$ cat src/rtl/rv_ctrl_if.sv
// Control/datapath boundary of the multicycle RV32I core: instruction word and
// handshakes in, ALU opcode, mux selects and write strobes out.
interface rv_ctrl_if;
  logic [31:0] ir;
  logic        mem_ready;
  logic        br_taken;
  logic [3:0]  aluOp;
  logic [1:0]  alu_srcA_sel;
  logic [2:0]  alu_srcB_sel;
  logic [1:0]  pc_sel;
  logic        pc_we;
  logic        ir_we;
  logic        rf_we;
  logic        rf_wsel;
  logic        mem_re;
  logic        mem_we;

  modport master (
    input  ir, mem_ready, br_taken,
    output aluOp, alu_srcA_sel, alu_srcB_sel, pc_sel,
           pc_we, ir_we, rf_we, rf_wsel, mem_re, mem_we
  );

  modport slave (
    output ir, mem_ready, br_taken,
    input  aluOp, alu_srcA_sel, alu_srcB_sel, pc_sel,
           pc_we, ir_we, rf_we, rf_wsel, mem_re, mem_we
  );
endinterface

$ cat src/rtl/rv_ctrl_fsm.sv
// Multicycle RV32I control FSM (FETCH/DECODE/EXEC/MEM/WB/TRAP) with a
// retired-instruction counter; all datapath storage lives outside.
module rv_ctrl_fsm #(
  parameter int CNT_W = 32
) (
  input  logic             clk,
  input  logic             rst,
  rv_ctrl_if.master        bus,
  output logic             illegal,
  output logic [CNT_W-1:0] instret
);
  localparam logic [2:0] S_FETCH  = 3'd0;
  localparam logic [2:0] S_DECODE = 3'd1;
  localparam logic [2:0] S_EXEC   = 3'd2;
  localparam logic [2:0] S_MEM    = 3'd3;
  localparam logic [2:0] S_WB     = 3'd4;
  localparam logic [2:0] S_TRAP   = 3'd5;

  localparam logic [6:0] OPC_OP     = 7'b0110011;
  localparam logic [6:0] OPC_OPIMM  = 7'b0010011;
  localparam logic [6:0] OPC_LUI    = 7'b0110111;
  localparam logic [6:0] OPC_AUIPC  = 7'b0010111;
  localparam logic [6:0] OPC_JAL    = 7'b1101111;
  localparam logic [6:0] OPC_JALR   = 7'b1100111;
  localparam logic [6:0] OPC_BRANCH = 7'b1100011;
  localparam logic [6:0] OPC_LOAD   = 7'b0000011;
  localparam logic [6:0] OPC_STORE  = 7'b0100011;

  localparam logic [3:0] ALU_ADD = 4'd0, ALU_SUB = 4'd1, ALU_SLL = 4'd2, ALU_SLT = 4'd3,
                         ALU_SLTU = 4'd4, ALU_XOR = 4'd5, ALU_SRL = 4'd6, ALU_SRA = 4'd7,
                         ALU_OR = 4'd8, ALU_AND = 4'd9;

  logic [2:0] state, state_nx;
  logic [6:0] opc, f7;
  logic [2:0] f3;
  logic       bad, unused;
  logic [3:0] alu_f;
  logic       pc_we_c, ir_we_c, rf_we_c, mem_re_c, mem_we_c;

  assign opc    = bus.ir[6:0];
  assign f3     = bus.ir[14:12];
  assign f7     = bus.ir[31:25];
  assign unused = ^{bus.ir[24:15], bus.ir[11:7]};

  // Every legal opcode ends in 2'b11, so the opcode match also screens ir[1:0].
  always_comb begin
    bad = 1'b0;
    case (opc)
      OPC_OP:     bad = !((f7 == 7'h00) || (f7 == 7'h20 && (f3 == 3'd0 || f3 == 3'd5)));
      OPC_OPIMM:  bad = (f3 == 3'd1 && f7 != 7'h00) ||
                        (f3 == 3'd5 && f7 != 7'h00 && f7 != 7'h20);
      OPC_LUI, OPC_AUIPC, OPC_JAL: bad = 1'b0;
      OPC_JALR:   bad = (f3 != 3'd0);
      OPC_BRANCH: bad = (f3 == 3'd2 || f3 == 3'd3);
      OPC_LOAD:   bad = (f3 == 3'd3 || f3 == 3'd6 || f3 == 3'd7);
      OPC_STORE:  bad = (f3 > 3'd2);
      default:    bad = 1'b1;
    endcase
  end

  // SUB only exists in register-register form; OP-IMM funct3=000 is always ADDI.
  always_comb begin
    alu_f = ALU_ADD;
    case (f3)
      3'd0: alu_f = (opc == OPC_OP && bus.ir[30]) ? ALU_SUB : ALU_ADD;
      3'd1: alu_f = ALU_SLL;
      3'd2: alu_f = ALU_SLT;
      3'd3: alu_f = ALU_SLTU;
      3'd4: alu_f = ALU_XOR;
      3'd5: alu_f = bus.ir[30] ? ALU_SRA : ALU_SRL;
      3'd6: alu_f = ALU_OR;
      default: alu_f = ALU_AND;
    endcase
  end

  always_comb begin
    state_nx         = state;
    bus.aluOp        = ALU_ADD;
    bus.alu_srcA_sel = 2'd0;
    bus.alu_srcB_sel = 3'd0;
    bus.pc_sel       = 2'd0;
    bus.rf_wsel      = 1'b0;
    pc_we_c  = 1'b0;
    ir_we_c  = 1'b0;
    rf_we_c  = 1'b0;
    mem_re_c = 1'b0;
    mem_we_c = 1'b0;
    case (state)
      S_FETCH: begin
        mem_re_c = 1'b1;
        if (bus.mem_ready) begin
          ir_we_c  = 1'b1;
          state_nx = S_DECODE;
        end
      end
      S_DECODE: state_nx = bad ? S_TRAP : S_EXEC;
      S_EXEC: begin
        state_nx = S_FETCH;
        case (opc)
          OPC_OP: begin
            bus.aluOp = alu_f; rf_we_c = 1'b1; pc_we_c = 1'b1;
          end
          OPC_OPIMM: begin
            bus.aluOp = alu_f; bus.alu_srcB_sel = 3'd1; rf_we_c = 1'b1; pc_we_c = 1'b1;
          end
          OPC_LUI: begin
            bus.alu_srcA_sel = 2'd2; bus.alu_srcB_sel = 3'd3; rf_we_c = 1'b1; pc_we_c = 1'b1;
          end
          OPC_AUIPC: begin
            bus.alu_srcA_sel = 2'd1; bus.alu_srcB_sel = 3'd3; rf_we_c = 1'b1; pc_we_c = 1'b1;
          end
          OPC_JAL, OPC_JALR: begin
            bus.alu_srcA_sel = 2'd1; bus.alu_srcB_sel = 3'd4; rf_we_c = 1'b1; pc_we_c = 1'b1;
            bus.pc_sel = (opc == OPC_JAL) ? 2'd2 : 2'd3;
          end
          OPC_BRANCH: begin
            pc_we_c = 1'b1; bus.pc_sel = {1'b0, bus.br_taken};
          end
          OPC_LOAD: begin
            bus.alu_srcB_sel = 3'd1; state_nx = S_MEM;
          end
          OPC_STORE: begin
            bus.alu_srcB_sel = 3'd2; state_nx = S_MEM;
          end
          default: state_nx = S_TRAP;
        endcase
      end
      S_MEM: begin
        if (opc == OPC_LOAD) begin
          mem_re_c = 1'b1;
          if (bus.mem_ready) state_nx = S_WB;
        end else begin
          mem_we_c = 1'b1;
          if (bus.mem_ready) begin
            pc_we_c  = 1'b1;
            state_nx = S_FETCH;
          end
        end
      end
      S_WB: begin
        rf_we_c = 1'b1; bus.rf_wsel = 1'b1; pc_we_c = 1'b1; state_nx = S_FETCH;
      end
      S_TRAP:  state_nx = S_TRAP;
      default: state_nx = S_FETCH;
    endcase
  end

  // Strobes are gated by rst directly so they drop without waiting for a clock.
  assign bus.pc_we  = pc_we_c  & ~rst;
  assign bus.ir_we  = ir_we_c  & ~rst;
  assign bus.rf_we  = rf_we_c  & ~rst;
  assign bus.mem_re = mem_re_c & ~rst;
  assign bus.mem_we = mem_we_c & ~rst;

  assign illegal = (state == S_TRAP);

  always_ff @(posedge clk or posedge rst) begin
    if (rst) begin
      state   <= S_FETCH;
      instret <= '0;
    end else begin
      state <= state_nx;
      if (bus.pc_we) instret <= instret + 1'b1;
    end
  end
endmodule

$ cat src/flat_wrapper.sv
// flat-port wrapper written by rule: the top's interface ports become plain ports
module rv_ctrl_fsm_flat 
#(
  parameter int CNT_W = 32
)
  (clk, rst, illegal, instret, bus_ir, bus_mem_ready, bus_br_taken, bus_aluOp, bus_alu_srcA_sel, bus_alu_srcB_sel, bus_pc_sel, bus_pc_we, bus_ir_we, bus_rf_we, bus_rf_wsel, bus_mem_re, bus_mem_we);
  rv_ctrl_if bus_i ();
  input  logic clk;
  input  logic rst;
  output logic illegal;
  output logic [CNT_W-1:0] instret;
  input wire logic [$bits(bus_i.ir)-1:0] bus_ir;
  input wire logic [$bits(bus_i.mem_ready)-1:0] bus_mem_ready;
  input wire logic [$bits(bus_i.br_taken)-1:0] bus_br_taken;
  output wire logic [$bits(bus_i.aluOp)-1:0] bus_aluOp;
  output wire logic [$bits(bus_i.alu_srcA_sel)-1:0] bus_alu_srcA_sel;
  output wire logic [$bits(bus_i.alu_srcB_sel)-1:0] bus_alu_srcB_sel;
  output wire logic [$bits(bus_i.pc_sel)-1:0] bus_pc_sel;
  output wire logic [$bits(bus_i.pc_we)-1:0] bus_pc_we;
  output wire logic [$bits(bus_i.ir_we)-1:0] bus_ir_we;
  output wire logic [$bits(bus_i.rf_we)-1:0] bus_rf_we;
  output wire logic [$bits(bus_i.rf_wsel)-1:0] bus_rf_wsel;
  output wire logic [$bits(bus_i.mem_re)-1:0] bus_mem_re;
  output wire logic [$bits(bus_i.mem_we)-1:0] bus_mem_we;
  assign bus_i.ir = bus_ir;
  assign bus_i.mem_ready = bus_mem_ready;
  assign bus_i.br_taken = bus_br_taken;
  assign bus_aluOp = bus_i.aluOp;
  assign bus_alu_srcA_sel = bus_i.alu_srcA_sel;
  assign bus_alu_srcB_sel = bus_i.alu_srcB_sel;
  assign bus_pc_sel = bus_i.pc_sel;
  assign bus_pc_we = bus_i.pc_we;
  assign bus_ir_we = bus_i.ir_we;
  assign bus_rf_we = bus_i.rf_we;
  assign bus_rf_wsel = bus_i.rf_wsel;
  assign bus_mem_re = bus_i.mem_re;
  assign bus_mem_we = bus_i.mem_we;
  rv_ctrl_fsm #(.CNT_W(CNT_W)) u_core (.clk(clk), .rst(rst), .bus(bus_i), .illegal(illegal), .instret(instret));
endmodule
$ cat config.mk
export PLATFORM = asap7
export DESIGN_NAME = rv_ctrl_fsm_flat
export DESIGN_NICKNAME = d
export VERILOG_FILES = /design/src/rtl/rv_ctrl_if.sv /design/src/rtl/rv_ctrl_fsm.sv /design/src/flat_wrapper.sv
export SDC_FILE = /design/constraint.sdc
export NUM_CORES = 1
export LEC_CHECK = 0
export ABC_AREA = 1
export ABC_CLOCK_PERIOD_IN_PS = 242
export BUFFER_PORTS_ARGS = -buffer_cell BUFx2_ASAP7_75t_R
export CAP_MARGIN = 20
export CORE_UTILIZATION = 55
export CORNER = BC
export DETAILED_ROUTE_END_ITERATION = 6
export PLACE_DENSITY = 0.82
export SYNTH_ARGS = -nofsm -noshare
export SYNTH_HDL_FRONTEND = slang
export SYNTH_SLANG_ARGS = --single-unit
$ cat constraint.sdc
# times in ps, capacitances in fF
create_clock -name clk -period 242 [get_ports clk]
set_input_delay 48.4 -clock clk [delete_from_list [all_inputs] [get_ports clk]]
set_output_delay 48.4 -clock clk [all_outputs]
set_load 3 [all_outputs]
Word level (Yosys, flattened, before mapping)
Index checks and enable logic that the tools add are counted.

Bitwise operators: 6. Equality and inequality tests: 25. Reduce and logical (&&, ||, !) cells: 27. Muxes and demuxes: 32. Add/subtract/negate cells: 1. Magnitude comparators: 1.

Operators by type and width (count): $add 32x1->32 const B (1); $eq 7x6->1 const B (4); $pmux 4 s7 (1); $eq 7x7->1 const B (3); $eq 3x3->1 const B (6); $mux 3 (6); $pmux 3 s5 (1); $eq 7x5->1 const B (2); $eq 3x2->1 const B (4); $mux 1 (12); $pmux 3 s4 (1); $reduce_or 2->1 (5); $mux 4 (2); $pmux 2 s2 (2); $eq 7x2->1 const B (1); $logic_not 7->1 (1); $ne 7x6->1 const B (1); $pmux 1 s7 (1); $reduce_bool 7->1 (1); $reduce_or 7->1 (1); $eq 3x1->1 const B (2); $logic_not 3->1 (2); $logic_or 1x1->1 (6); $pmux 3 s2 (1); other kinds (13) (25).

Input port bits: 36. Output and inout port bits: 50. Word-level logic and storage cells: 94. Flip-flop bits (word level): 35.

Depth between registers and ports, before layout
Gate-level depths: netlist (run 1).

Depth after elaboration: 8. Depth in mapped cells: 12. Depth with buffers taken out: 12.

Worst setup path before layout (run 1)
Ideal clock, no wire load.

Path type: input port to output port. From: input bus_ir[5]. To: output bus_pc_we. Required time: 193.6 ps. Arrival time: 168.2 ps. Stages on the path: 8. Slack: 25.4 ps. Path buffers: 3. Cell sequence: BUFx6f NOR2x2 NAND2x2 OA21x2 AOI21x1 AOI21x1 BUFx12f BUFx4f.

Word-level cells in the longest chain between the ends: 5. Elaborated cells on any way between the ends: 13. Those cells by class: eq/ne (8); mux (3); bitwise (1); reduce/logical (1).

Ends and longest elaborated chain: start, declared (RTL line flat_wrapper.sv:12) `input wire logic [$bits(bus_i.ir)-1:0] bus_ir;`; $eq 7x7->1 (tied with other cells) (RTL line rv_ctrl_fsm.sv:99) `case (opc)`; $reduce_or 7->1 (no line); $mux 1 (RTL line rv_ctrl_fsm.sv:99); $pmux 1 s3 * (RTL line rv_ctrl_fsm.sv:88) `case (state)`; $and 1x1->1 * (RTL line rv_ctrl_fsm.sv:149) `assign bus.pc_we = pc_we_c & ~rst;`; end, declared (RTL line flat_wrapper.sv:19) `output wire logic [$bits(bus_i.pc_we)-1:0] bus_pc_we;`.

Mark *: on every way between the ends. The rest lies on a longest branch, timed or not.

Worst setup path in the final report (run 1)
From: register u_core.state[0]. To: output bus_pc_we.

Word-level cells in the longest chain between the ends: 3. Elaborated cells on any way between the ends: 5. Those cells by class: eq/ne (3); mux (1); bitwise (1).

Ends and longest elaborated chain: start, declared (RTL line rv_ctrl_fsm.sv:33) `logic [2:0] state, state_nx;`; start signal, assigned (RTL line rv_ctrl_fsm.sv:162) `state <= state_nx;`; $eq 3x3->1 / $eq 3x2->1 (equally long branches) (RTL line rv_ctrl_fsm.sv:88); $pmux 1 s3 * (RTL line rv_ctrl_fsm.sv:88); $and 1x1->1 * (RTL line rv_ctrl_fsm.sv:149).

Marked as above.

==> flow_metrics.env, run 1 <==
export IMPL_ys_ff_latch=35
export IMPL_hold_violations=0
export IMPL_wire_per_inst_um=1.54
export IMPL_power_frac_seq=0.313
export IMPL_vias_per_cell=6.08
export IMPL_status="completed"
export IMPL_layout_drive_gt1_share=0.377
export IMPL_die_area_sq_um=124
export IMPL_synthTopCellsByArea="DFFASRHQNx1, NOR2x1, XOR2x2"
export IMPL_finalCritPeriodShare=0.982
export IMPL_worstMarginPinSlew_ps=44.7
export IMPL_cts_hold_buf=0
export IMPL_yosysTopAreaCellShare=0.289
export IMPL_synth_flop_cell="DFFASRHQNx1"
export IMPL_ant_nets=0
export IMPL_yosysSeqAreaShare=0.289
export IMPL_htreeDepth=2
export IMPL_clock_path_buffers=2
export IMPL_path_cells="INVx2 -> AND3x4 -> OA21x2 -> AOI21x1 -> AOI21x1 -> BUFx3"
export IMPL_grtUsageTotal=0.0854
export IMPL_path_buf_inv=2
export IMPL_yosysMostFrequentCell="INVx1"
export IMPL_power_switching_mw=0.409
export IMPL_setup_viol=0
export IMPL_die_y_um=11.1
export IMPL_synthCells=356
export IMPL_coreArea_sq_um=80.8
export IMPL_diodes=0
export IMPL_swShare=0.445
export IMPL_place_inst=529
export IMPL_fp_dieW_um=11.1
export IMPL_fin_area_sq_um=55.8
export IMPL_dr_pass1_iters=3
export IMPL_p_per_area_mw_per_mm2=16500
export IMPL_relSlewSlack=0.860
export IMPL_worstSkewPairLatency_ps=38
export IMPL_path_max_fanout=4
export IMPL_rsz0062_at_grt="true"
export IMPL_overflow=0
export IMPL_end_kind="output pin"
export IMPL_crit_type="reg2out"
export IMPL_place_port_buffers=70
export IMPL_finalNetCount=513
export IMPL_finalWirelength_um=834
export IMPL_cp_top_family="flip-flops"
export IMPL_p_leak_nw=33.3
export IMPL_layout_cells_non_filler=543
export IMPL_ios=86
export IMPL_grt_pass1_wl_mm=1.41
export IMPL_drv_cap=0
export IMPL_fin_ws_ps=4.25
export IMPL_post_route_min_period_ps=238
export IMPL_vias=3300
export IMPL_grt_start_max_net_pins=20
export IMPL_drt_iter0_drc=47
export IMPL_yosys_top_cells_count="INVx1, NOR2x1, NAND2x1"
export IMPL_crit_arrival_ps=189
export IMPL_worst_ep_required_time_ps=194
export IMPL_first_global_vias=3270
export IMPL_yosys_warnings=1
export IMPL_cts_tree="built"
export IMPL_peakVddDrop_mv=5.57
export IMPL_clock_fmax_ghz=4.21
export IMPL_drc=0
export IMPL_routabilityCongestion=0.571
export IMPL_power_frac_clock=0.116
export IMPL_pre_cts_slack_ps=5.49
export IMPL_numCtsBuffers=5
export IMPL_p_comb_frac=0.571
export IMPL_skew_ps=3.69
export IMPL_clk_root_buffer_cell="BUFx2"
export IMPL_min_path_type="in2reg"
export IMPL_syn_area_per_cell_sq_um=0.129
export IMPL_post_dp_cell_area_sq_um=54.2
export IMPL_cp_slowest_stage_delay_ps=56
export IMPL_dp_hpwl_um=699
export IMPL_cp_start_kind="flop"
export IMPL_cts_clk_slew_worst_paths_ps=24
export IMPL_initial_utilization=0.569
export IMPL_rows=33
export IMPL_area_delta_synth_final_pct=21.3
export IMPL_yosysTopAreaCell="DFFASRHQNx1"
export IMPL_syn_area_sq_um=46.0
export IMPL_ys_async_sr_fraction=1.00
export IMPL_cpMostUsedCell="AOI21x1"
export IMPL_clkSinkCount=35
export IMPL_slowest_stage="DFFASRHQNx1"
export IMPL_p_int_mw=0.511
export IMPL_drv_slew=0
export IMPL_synthDistinctLibCells=35
-- cell families (layout without fill, tap and decap cells) --
kind of cell	after synthesis	in the layout	synth area share
and+or+nand+nor	170	170	0.391
buffers and inverters	72	159	0.104
AOI/OAI and AO/OA	52	52	0.124
DFF	35	35	0.289
xor gates and xnor gates	26	26	0.0919
other	1	35	0.000951
-- worst min-delay path: stages --
cell and delay, ps:
BUFx2 12, INVx1 8, NAND2x1 13, OAI21x1 7
-- metrics by stage --
stage	setup TNS (ps)	util	hold slack, ps	total power, mW
after CTS	-4.62	0.685	36.0	0.921
after global routing	-3.30	0.690	36.0	0.955
after detailed placement	0	0.671	43.0	0.801
after floorplan	0	-	40.1	0.720
after global placement	0	0.671	41.0	0.794
final	0	0.690	36.7	0.920
-- registers in the layout, indices dropped and copies added, names as in the netlist --
name and cells:
u_core.instret 32, u_core.state 3
-- power by group through the flow --
stage	clock (mW)	combinational [mW]	sequential [mW]
final	0.107	0.526	0.288
after global routing	0.115	0.548	0.292
after CTS	0.109	0.525	0.287
after detailed placement	0	0.507	0.294
after global placement	0	0.501	0.293
after floorplan	0	0.429	0.292
-- cell usage in the layout (no fill, tap or decap), types with 2 or more instances in the layout --
| master | netlist | layout |
|---|---|---|
| OR4x1 | 3 | 3 |
| AO21x2 | 5 | 5 |
| TIEHIx1 | 1 | 35 |
| AND3x4 | 0 | 2 |
| XOR2x1 | 4 | 4 |
| AOI22x1 | 2 | 2 |
| AO21x1 | 10 | 10 |
| NOR2x2 | 4 | 4 |
| DFFASRHQNx1 | 35 | 35 |
| NOR3x1 | 12 | 12 |
| NAND2x2 | 14 | 14 |
| AND2x4 | 3 | 3 |
| INVx2 | 5 | 8 |
| NAND2x1 | 36 | 36 |
| NOR2x1 | 45 | 45 |
| INVx3 | 2 | 3 |
| OAI21x1 | 15 | 15 |
| XOR2x2 | 22 | 22 |
| AND2x2 | 7 | 7 |
| AND3x1 | 29 | 27 |
| BUFx2 | 6 | 70 |
| BUFx6f | 1 | 4 |
| AND4x1 | 5 | 5 |
| NAND3x1 | 9 | 9 |
| AOI21x1 | 12 | 12 |
| BUFx3 | 3 | 27 |
| INVx1 | 48 | 45 |
| OA21x2 | 7 | 7 |
-- final timing paths --
kind / start / cells past startpoint / end / slack [ps]
setup / recovery: u_core.state[0] / 6 / bus_pc_we / 4
hold / removal: bus_mem_ready / 4 / u_core.state[0] / 37
setup reg to reg: u_core.state[0] / 10 / u_core.instret[21] / 9
hold reg to reg: u_core.instret[6] / 1 / u_core.instret[6] / 43
max in group asynchronous: rst / 3 / u_core.instret[3] / 181
min in group asynchronous: rst / 3 / u_core.instret[19] / 40
-- area by class of cell --
class,count,area [sq um]
Tap cell,66,1.92
Clock inverter,1,0.0729
Tie cell,35,1.53
Multi-Input combinational cell,248,28.1
Timing Repair Buffer,95,7.61
Inverter,57,2.81
Fill cell,449,25.0
Clock buffer,6,0.437
Sequential cell,35,13.3
-- routing by layer --
metal	vias to the layer above	global-route usage	wire length, um
M4	41	0.0278	82
M2	1763	0.182	293
M6	0	0	0
M7	-	0	0
M5	0	0.0254	31
M1	1318	-	-
M3	178	0.179	425
-- timing repair --
item                       4_1_cts  5_1_grt
setup buffers                    4        3
pin swaps                        1        3
setup endpoints to repair       14        9
resized for setup                4       11
No activity file was read; power rests on OpenSTA's default activity.
==> run 2: changes to the inputs <==
- CORE_UTILIZATION: 55 -> 45
- PLACE_DENSITY: 0.82 -> 0.7
==> flow_metrics.env, run 2 (synthesis results as in run 1) <==
export IMPL_first_global_vias=3278
export IMPL_crit_type="reg2out"
export IMPL_post_dp_cell_area_sq_um=54.8
export IMPL_fp_dieW_um=12.1
export IMPL_power_frac_seq=0.301
export IMPL_regMostFlops="u_core.instret"
export IMPL_dp_hpwl_um=702
export IMPL_layout_commonest_cell="BUFx2"
export IMPL_clk_root_buffer_cell="BUFx2"
export IMPL_reg2regPathDepth=10
export IMPL_initial_utilization=0.458
export IMPL_cts_tree="built"
export IMPL_routabilityCongestion=0.549
export IMPL_drc=0
export IMPL_holdPathStages=4
export IMPL_power_frac_clock=0.149
export IMPL_finalNetCount=518
export IMPL_ios=86
export IMPL_peakVddDrop_mv=4.84
export IMPL_p_per_area_mw_per_mm2=16900
export IMPL_top_regs="u_core.instret (32), u_core.state (3)"
export IMPL_largest_reg_flops=32
export IMPL_path_max_fanout=4
export IMPL_cts_hold_buf=0
export IMPL_swShare=0.436
export IMPL_rows=37
export IMPL_diodes=0
export IMPL_place_inst=541
export IMPL_cp_start_kind="flop"
export IMPL_die_area_sq_um=147
export IMPL_fillers=589
export IMPL_grtUsageTotal=0.0741
export IMPL_wire_per_inst_um=1.52
export IMPL_dr_pass1_iters=3
export IMPL_m3_wirelength_um=440
export IMPL_clock_path_buffers=2
export IMPL_finalCritPeriodShare=0.992
export IMPL_clkSinkCount=35
export IMPL_relSlewSlack=0.828
export IMPL_p_leak_nw=34.3
export IMPL_vias_per_cell=5.85
export IMPL_grt_start_max_net_pins=24
export IMPL_skew_ps=4.52
export IMPL_post_route_min_period_ps=240
export IMPL_drv_slew=0
export IMPL_cts_clk_slew_worst_paths_ps=28
export IMPL_layout_drive_gt1_share=0.387
export IMPL_end_kind="output pin"
export IMPL_layout_cells_non_filler=557
export IMPL_clock_fmax_ghz=4.16
export IMPL_vias=3259
export IMPL_status="completed"
export IMPL_overflow=0
export IMPL_worst_ep_required_time_ps=194
export IMPL_wl_m4_um=72
export IMPL_power_switching_mw=0.421
export IMPL_die_y_um=12.1
export IMPL_rsz0062_at_grt="true"
export IMPL_min_path_type="in2reg"
export IMPL_area_delta_synth_final_pct=23.8
export IMPL_place_port_buffers=70
export IMPL_fin_area_sq_um=56.9
export IMPL_crit_arrival_ps=192
export IMPL_layout_common_cells="BUFx2, INVx1, NOR2x1"
export IMPL_numCtsBuffers=5
export IMPL_drv_cap=0
export IMPL_htreeDepth=2
export IMPL_drt_iter0_drc=41
export IMPL_wl_m2_um=307
export IMPL_total_power_mw=0.965
export IMPL_p_int_mw=0.544
export IMPL_hold_violations=0
export IMPL_grt_pass1_wl_mm=1.46
export IMPL_coreArea_sq_um=100
export IMPL_worstMarginPinSlew_ps=55.2
export IMPL_worstSkewPairLatency_ps=40
export IMPL_p_comb_frac=0.551
export IMPL_setup_viol=0
export IMPL_finalWirelength_um=847
export IMPL_ant_nets=0
export IMPL_final_core_util=0.567
run 2: changes by cell type in the layout (fill, tap and decap cells not counted), sizes merged:
cell | before | now
INV | 58 | 59
BUF | 101 | 106
run 2: worst max-delay path: stages (launching register included):
cell         delay [ps]
DFFASRHQNx1          50
BUFx3                18
AND3x4               21
INVx2                 5
NOR2x1                8
BUFx3                16
AND3x1               18
BUFx3                15
run 2: layout make-up:
class	count	area, sq um	share of cell area
Inverter	57	2.81	0.0494
Tie cell	35	1.53	0.0269
Tap cell	74	2.16	0.0379
Sequential cell	35	13.3	0.233
Multi-Input combinational cell	248	28.2	0.495
Clock inverter	2	0.175	0.00307
Clock buffer	6	0.598	0.0105
Timing Repair Buffer	100	8.18	0.144
run 2: timing repair:
action,CTS,global route
setup endpoints to repair,8,10
setup buffers,5,4
resized for setup,20,3
pin swaps,3,5
endpoints found under the hold margin,0,0
run 2: through the flow:
step                      setup TNS, ps  setup WS [ps]  hold slack [ps]
after detailed placement              0           9.02             41.7
after global routing              -44.2          -8.44             32.9
after global placement                0           10.7             41.4
final                                 0           1.87             33.5
after CTS                         -10.3          -2.87             33.1
after floorplan                       0           25.4             40.1
run 2: layer usage:
metal | part of all wire | up-vias | GRT usage
M7 | 0 | - | 0
M6 | 0 | 0 | 0
M5 | 0.031 | 0 | 0.0204
M4 | 0.085 | 42 | 0.0230
M3 | 0.52 | 151 | 0.161
M2 | 0.36 | 1736 | 0.154
M1 | - | 1330 | -
run 2: power by group through the flow:
stage                     Clock [mW]  Combinational (mW)  Sequential, mW
after floorplan                    0               0.429           0.292
after global placement             0               0.506           0.294
after detailed placement           0               0.511           0.296
after CTS                      0.147               0.532           0.290
after global routing           0.152               0.557           0.294
final                          0.144               0.531           0.290
run 2: worst paths after layout:
kind	from	to	slack, ps
min in group asynchronous	rst	u_core.state[1]	36
setup reg to reg	u_core.state[0]	u_core.instret[16]	11
setup / recovery	u_core.state[0]	bus_aluOp[1]	2
hold reg to reg	u_core.instret[6]	u_core.instret[6]	42
hold / removal	bus_mem_ready	u_core.state[0]	34
max in group asynchronous	rst	u_core.instret[30]	176
==> run 3: changes to the inputs <==
==> constraint.sdc (replaced) <==
# times in ps, capacitances in fF
create_clock -name clk -period 242 [get_ports clk]
set_input_delay 48.4 -clock clk [delete_from_list [all_inputs] [get_ports clk]]
set_output_delay 48.4 -clock clk [all_outputs]
set_load 0.5 [all_outputs]
==> flow_metrics.env, run 3 (synthesis results as in run 1) <==
export IMPL_ios=86
export IMPL_post_route_min_period_ps=236
export IMPL_finalWirelength_um=845
export IMPL_slowest_stage="DFFASRHQNx1"
export IMPL_holdPathStages=4
export IMPL_diodes=0
export IMPL_grt_start_max_net_pins=36
export IMPL_min_from="bus_mem_ready"
export IMPL_cp_slowest_stage_delay_ps=58
export IMPL_multi_input_area_sq_um=28.1
export IMPL_fillers=575
export IMPL_ant_nets=0
export IMPL_largest_reg_flops=32
export IMPL_post_dp_cell_area_sq_um=54.2
export IMPL_vias=3276
export IMPL_rr_endpoint="u_core.instret[20]"
export IMPL_top_regs="u_core.instret (32), u_core.state (3)"
export IMPL_hold_violations=0
export IMPL_clock_path_buffers=2
export IMPL_rows=37
export IMPL_finalCritPeriodShare=0.977
export IMPL_layout_common_cells="BUFx2, INVx1, NOR2x1"
export IMPL_reg2regPathDepth=10
export IMPL_crit_arrival_ps=188
export IMPL_numCtsBuffers=5
export IMPL_p_per_area_mw_per_mm2=15900
export IMPL_drc=0
export IMPL_clk_root_buffer_cell="BUFx2"
export IMPL_first_global_vias=3254
export IMPL_die_y_um=12.1
export IMPL_place_port_buffers=70
export IMPL_peakVddDrop_mv=4.14
export IMPL_pre_cts_slack_ps=9.11
export IMPL_drv_slew=0
export IMPL_area_delta_synth_final_pct=21.2
export IMPL_regMostFlops="u_core.instret"
export IMPL_drv_cap=0
export IMPL_path_cells="AND3x4 -> INVx2 -> NOR2x1 -> AO21x1 -> OA21x2 -> BUFx3"
export IMPL_clock_fmax_ghz=4.23
export IMPL_coreArea_sq_um=100
export IMPL_total_power_mw=0.884
export IMPL_hold_path_endpoint="u_core.state[0]"
export IMPL_drt_iter0_drc=43
export IMPL_dp_hpwl_um=696
export IMPL_end_kind="output pin"
export IMPL_overflow=0
export IMPL_min_path_type="in2reg"
export IMPL_fin_area_sq_um=55.7
export IMPL_holdWs_ps=34.5
export IMPL_p_leak_nw=32.7
export IMPL_cp_start_kind="flop"
export IMPL_layout_drive_gt1_share=0.375
export IMPL_cp_depth=6
export IMPL_die_area_sq_um=147
export IMPL_fin_ws_ps=5.55
export IMPL_setup_viol=0
export IMPL_m3_wirelength_um=435
export IMPL_reg2reg_from="u_core.state[0]"
export IMPL_grtUsageTotal=0.0713
export IMPL_dr_pass1_iters=3
export IMPL_layout_commonest_cell="BUFx2"
export IMPL_cts_clk_slew_worst_paths_ps=27
export IMPL_initial_utilization=0.458
export IMPL_path_max_fanout=5
export IMPL_wl_m4_um=80
export IMPL_worst_ep_required_time_ps=194
export IMPL_wl_m2_um=297
export IMPL_wire_per_inst_um=1.54
export IMPL_clkSinkCount=35
export IMPL_path_buf_inv=2
export IMPL_relSlewSlack=0.759
export IMPL_htreeDepth=2
export IMPL_crit_type="reg2out"
export IMPL_grt_pass1_wl_mm=1.42
export IMPL_worstSkewPairLatency_ps=39
export IMPL_regArea_sq_um=13.3
export IMPL_fp_dieW_um=12.1
export IMPL_cts_tree="built"
export IMPL_place_inst=534
export IMPL_worstMarginPinSlew_ps=77.1
export IMPL_status="completed"
export IMPL_r2r_slack_ps=16
export IMPL_skew_ps=4.07
export IMPL_cp_top_family="flip-flops"
export IMPL_vias_per_cell=5.97
export IMPL_layout_cells_non_filler=549
export IMPL_finalNetCount=510
export IMPL_routabilityCongestion=0.549
[run 3: changes by cell type in the layout (fill, tap and decap cells not counted), sizes merged]
cell	change
BUF	-9
INV	+1
[run 3: layer usage]
| layer | global-route usage | vias up | share of wire |
|---|---|---|---|
| M1 | - | 1311 | - |
| M2 | 0.151 | 1755 | 0.35 |
| M3 | 0.151 | 170 | 0.51 |
| M4 | 0.0246 | 40 | 0.095 |
| M5 | 0.0204 | 0 | 0.038 |
| M6 | 0 | 0 | 0 |
| M7 | 0 | - | 0 |
[run 3: final cells by class]
cell class | instances | area share
tie | 35 | 0.0275
multi-input combinational | 248 | 0.505
timing repair buffer | 92 | 0.130
sequential | 35 | 0.238
clock buffer | 5 | 0.00654
clock inverter | 3 | 0.00419
tap | 74 | 0.0387
inverter | 57 | 0.0502
[run 3: power breakdown]
group	internal (mW)	total, mW	switching (mW)	leakage (nW)
clock	0.0353	0.116	0.0809	0.381
combinational	0.236	0.478	0.243	28.4
sequential	0.240	0.289	0.0494	3.95
total	0.511	0.884	0.373	32.7
[run 3: timing repair]
action,in CTS,in global routing
setup buffers,4,4
endpoints found under the setup margin,8,7
pin swaps,3,3
hold buffers,0,0
resized for setup,5,6
[run 3: worst max-delay path by stage]
stage	from	end	slack (ps)
2_1_floorplan	bus_ir[5]	bus_pc_we	27
3_3_place_gp	bus_ir[5]	bus_pc_we	12
3_5_place_dp	bus_ir[4]	bus_pc_we	9
4_1_cts	u_core.state[1]	bus_pc_we	-1
5_1_grt	u_core.state[2]	bus_rf_we	-0.7
6_report	u_core.state[2]	bus_rf_we	6
[run 3: metrics by stage]
step                TNS, ps   util
global placement          0  0.540
detailed placement        0  0.540
floorplan                 0      -
finish                    0  0.556
CTS                   -1.31  0.552
global route         -0.926  0.556
[run 3: worst reg2reg max path, stage by stage, from the launching register on]
cell,delay [ps]
DFFASRHQNx1,47
INVx1,13
AND3x4,24
OA21x2,19
AOI21x1,9
AOI21x1,16
BUFx3,17
BUFx6f,17
INVx8,15
NOR2x1,12
XOR2x2,25
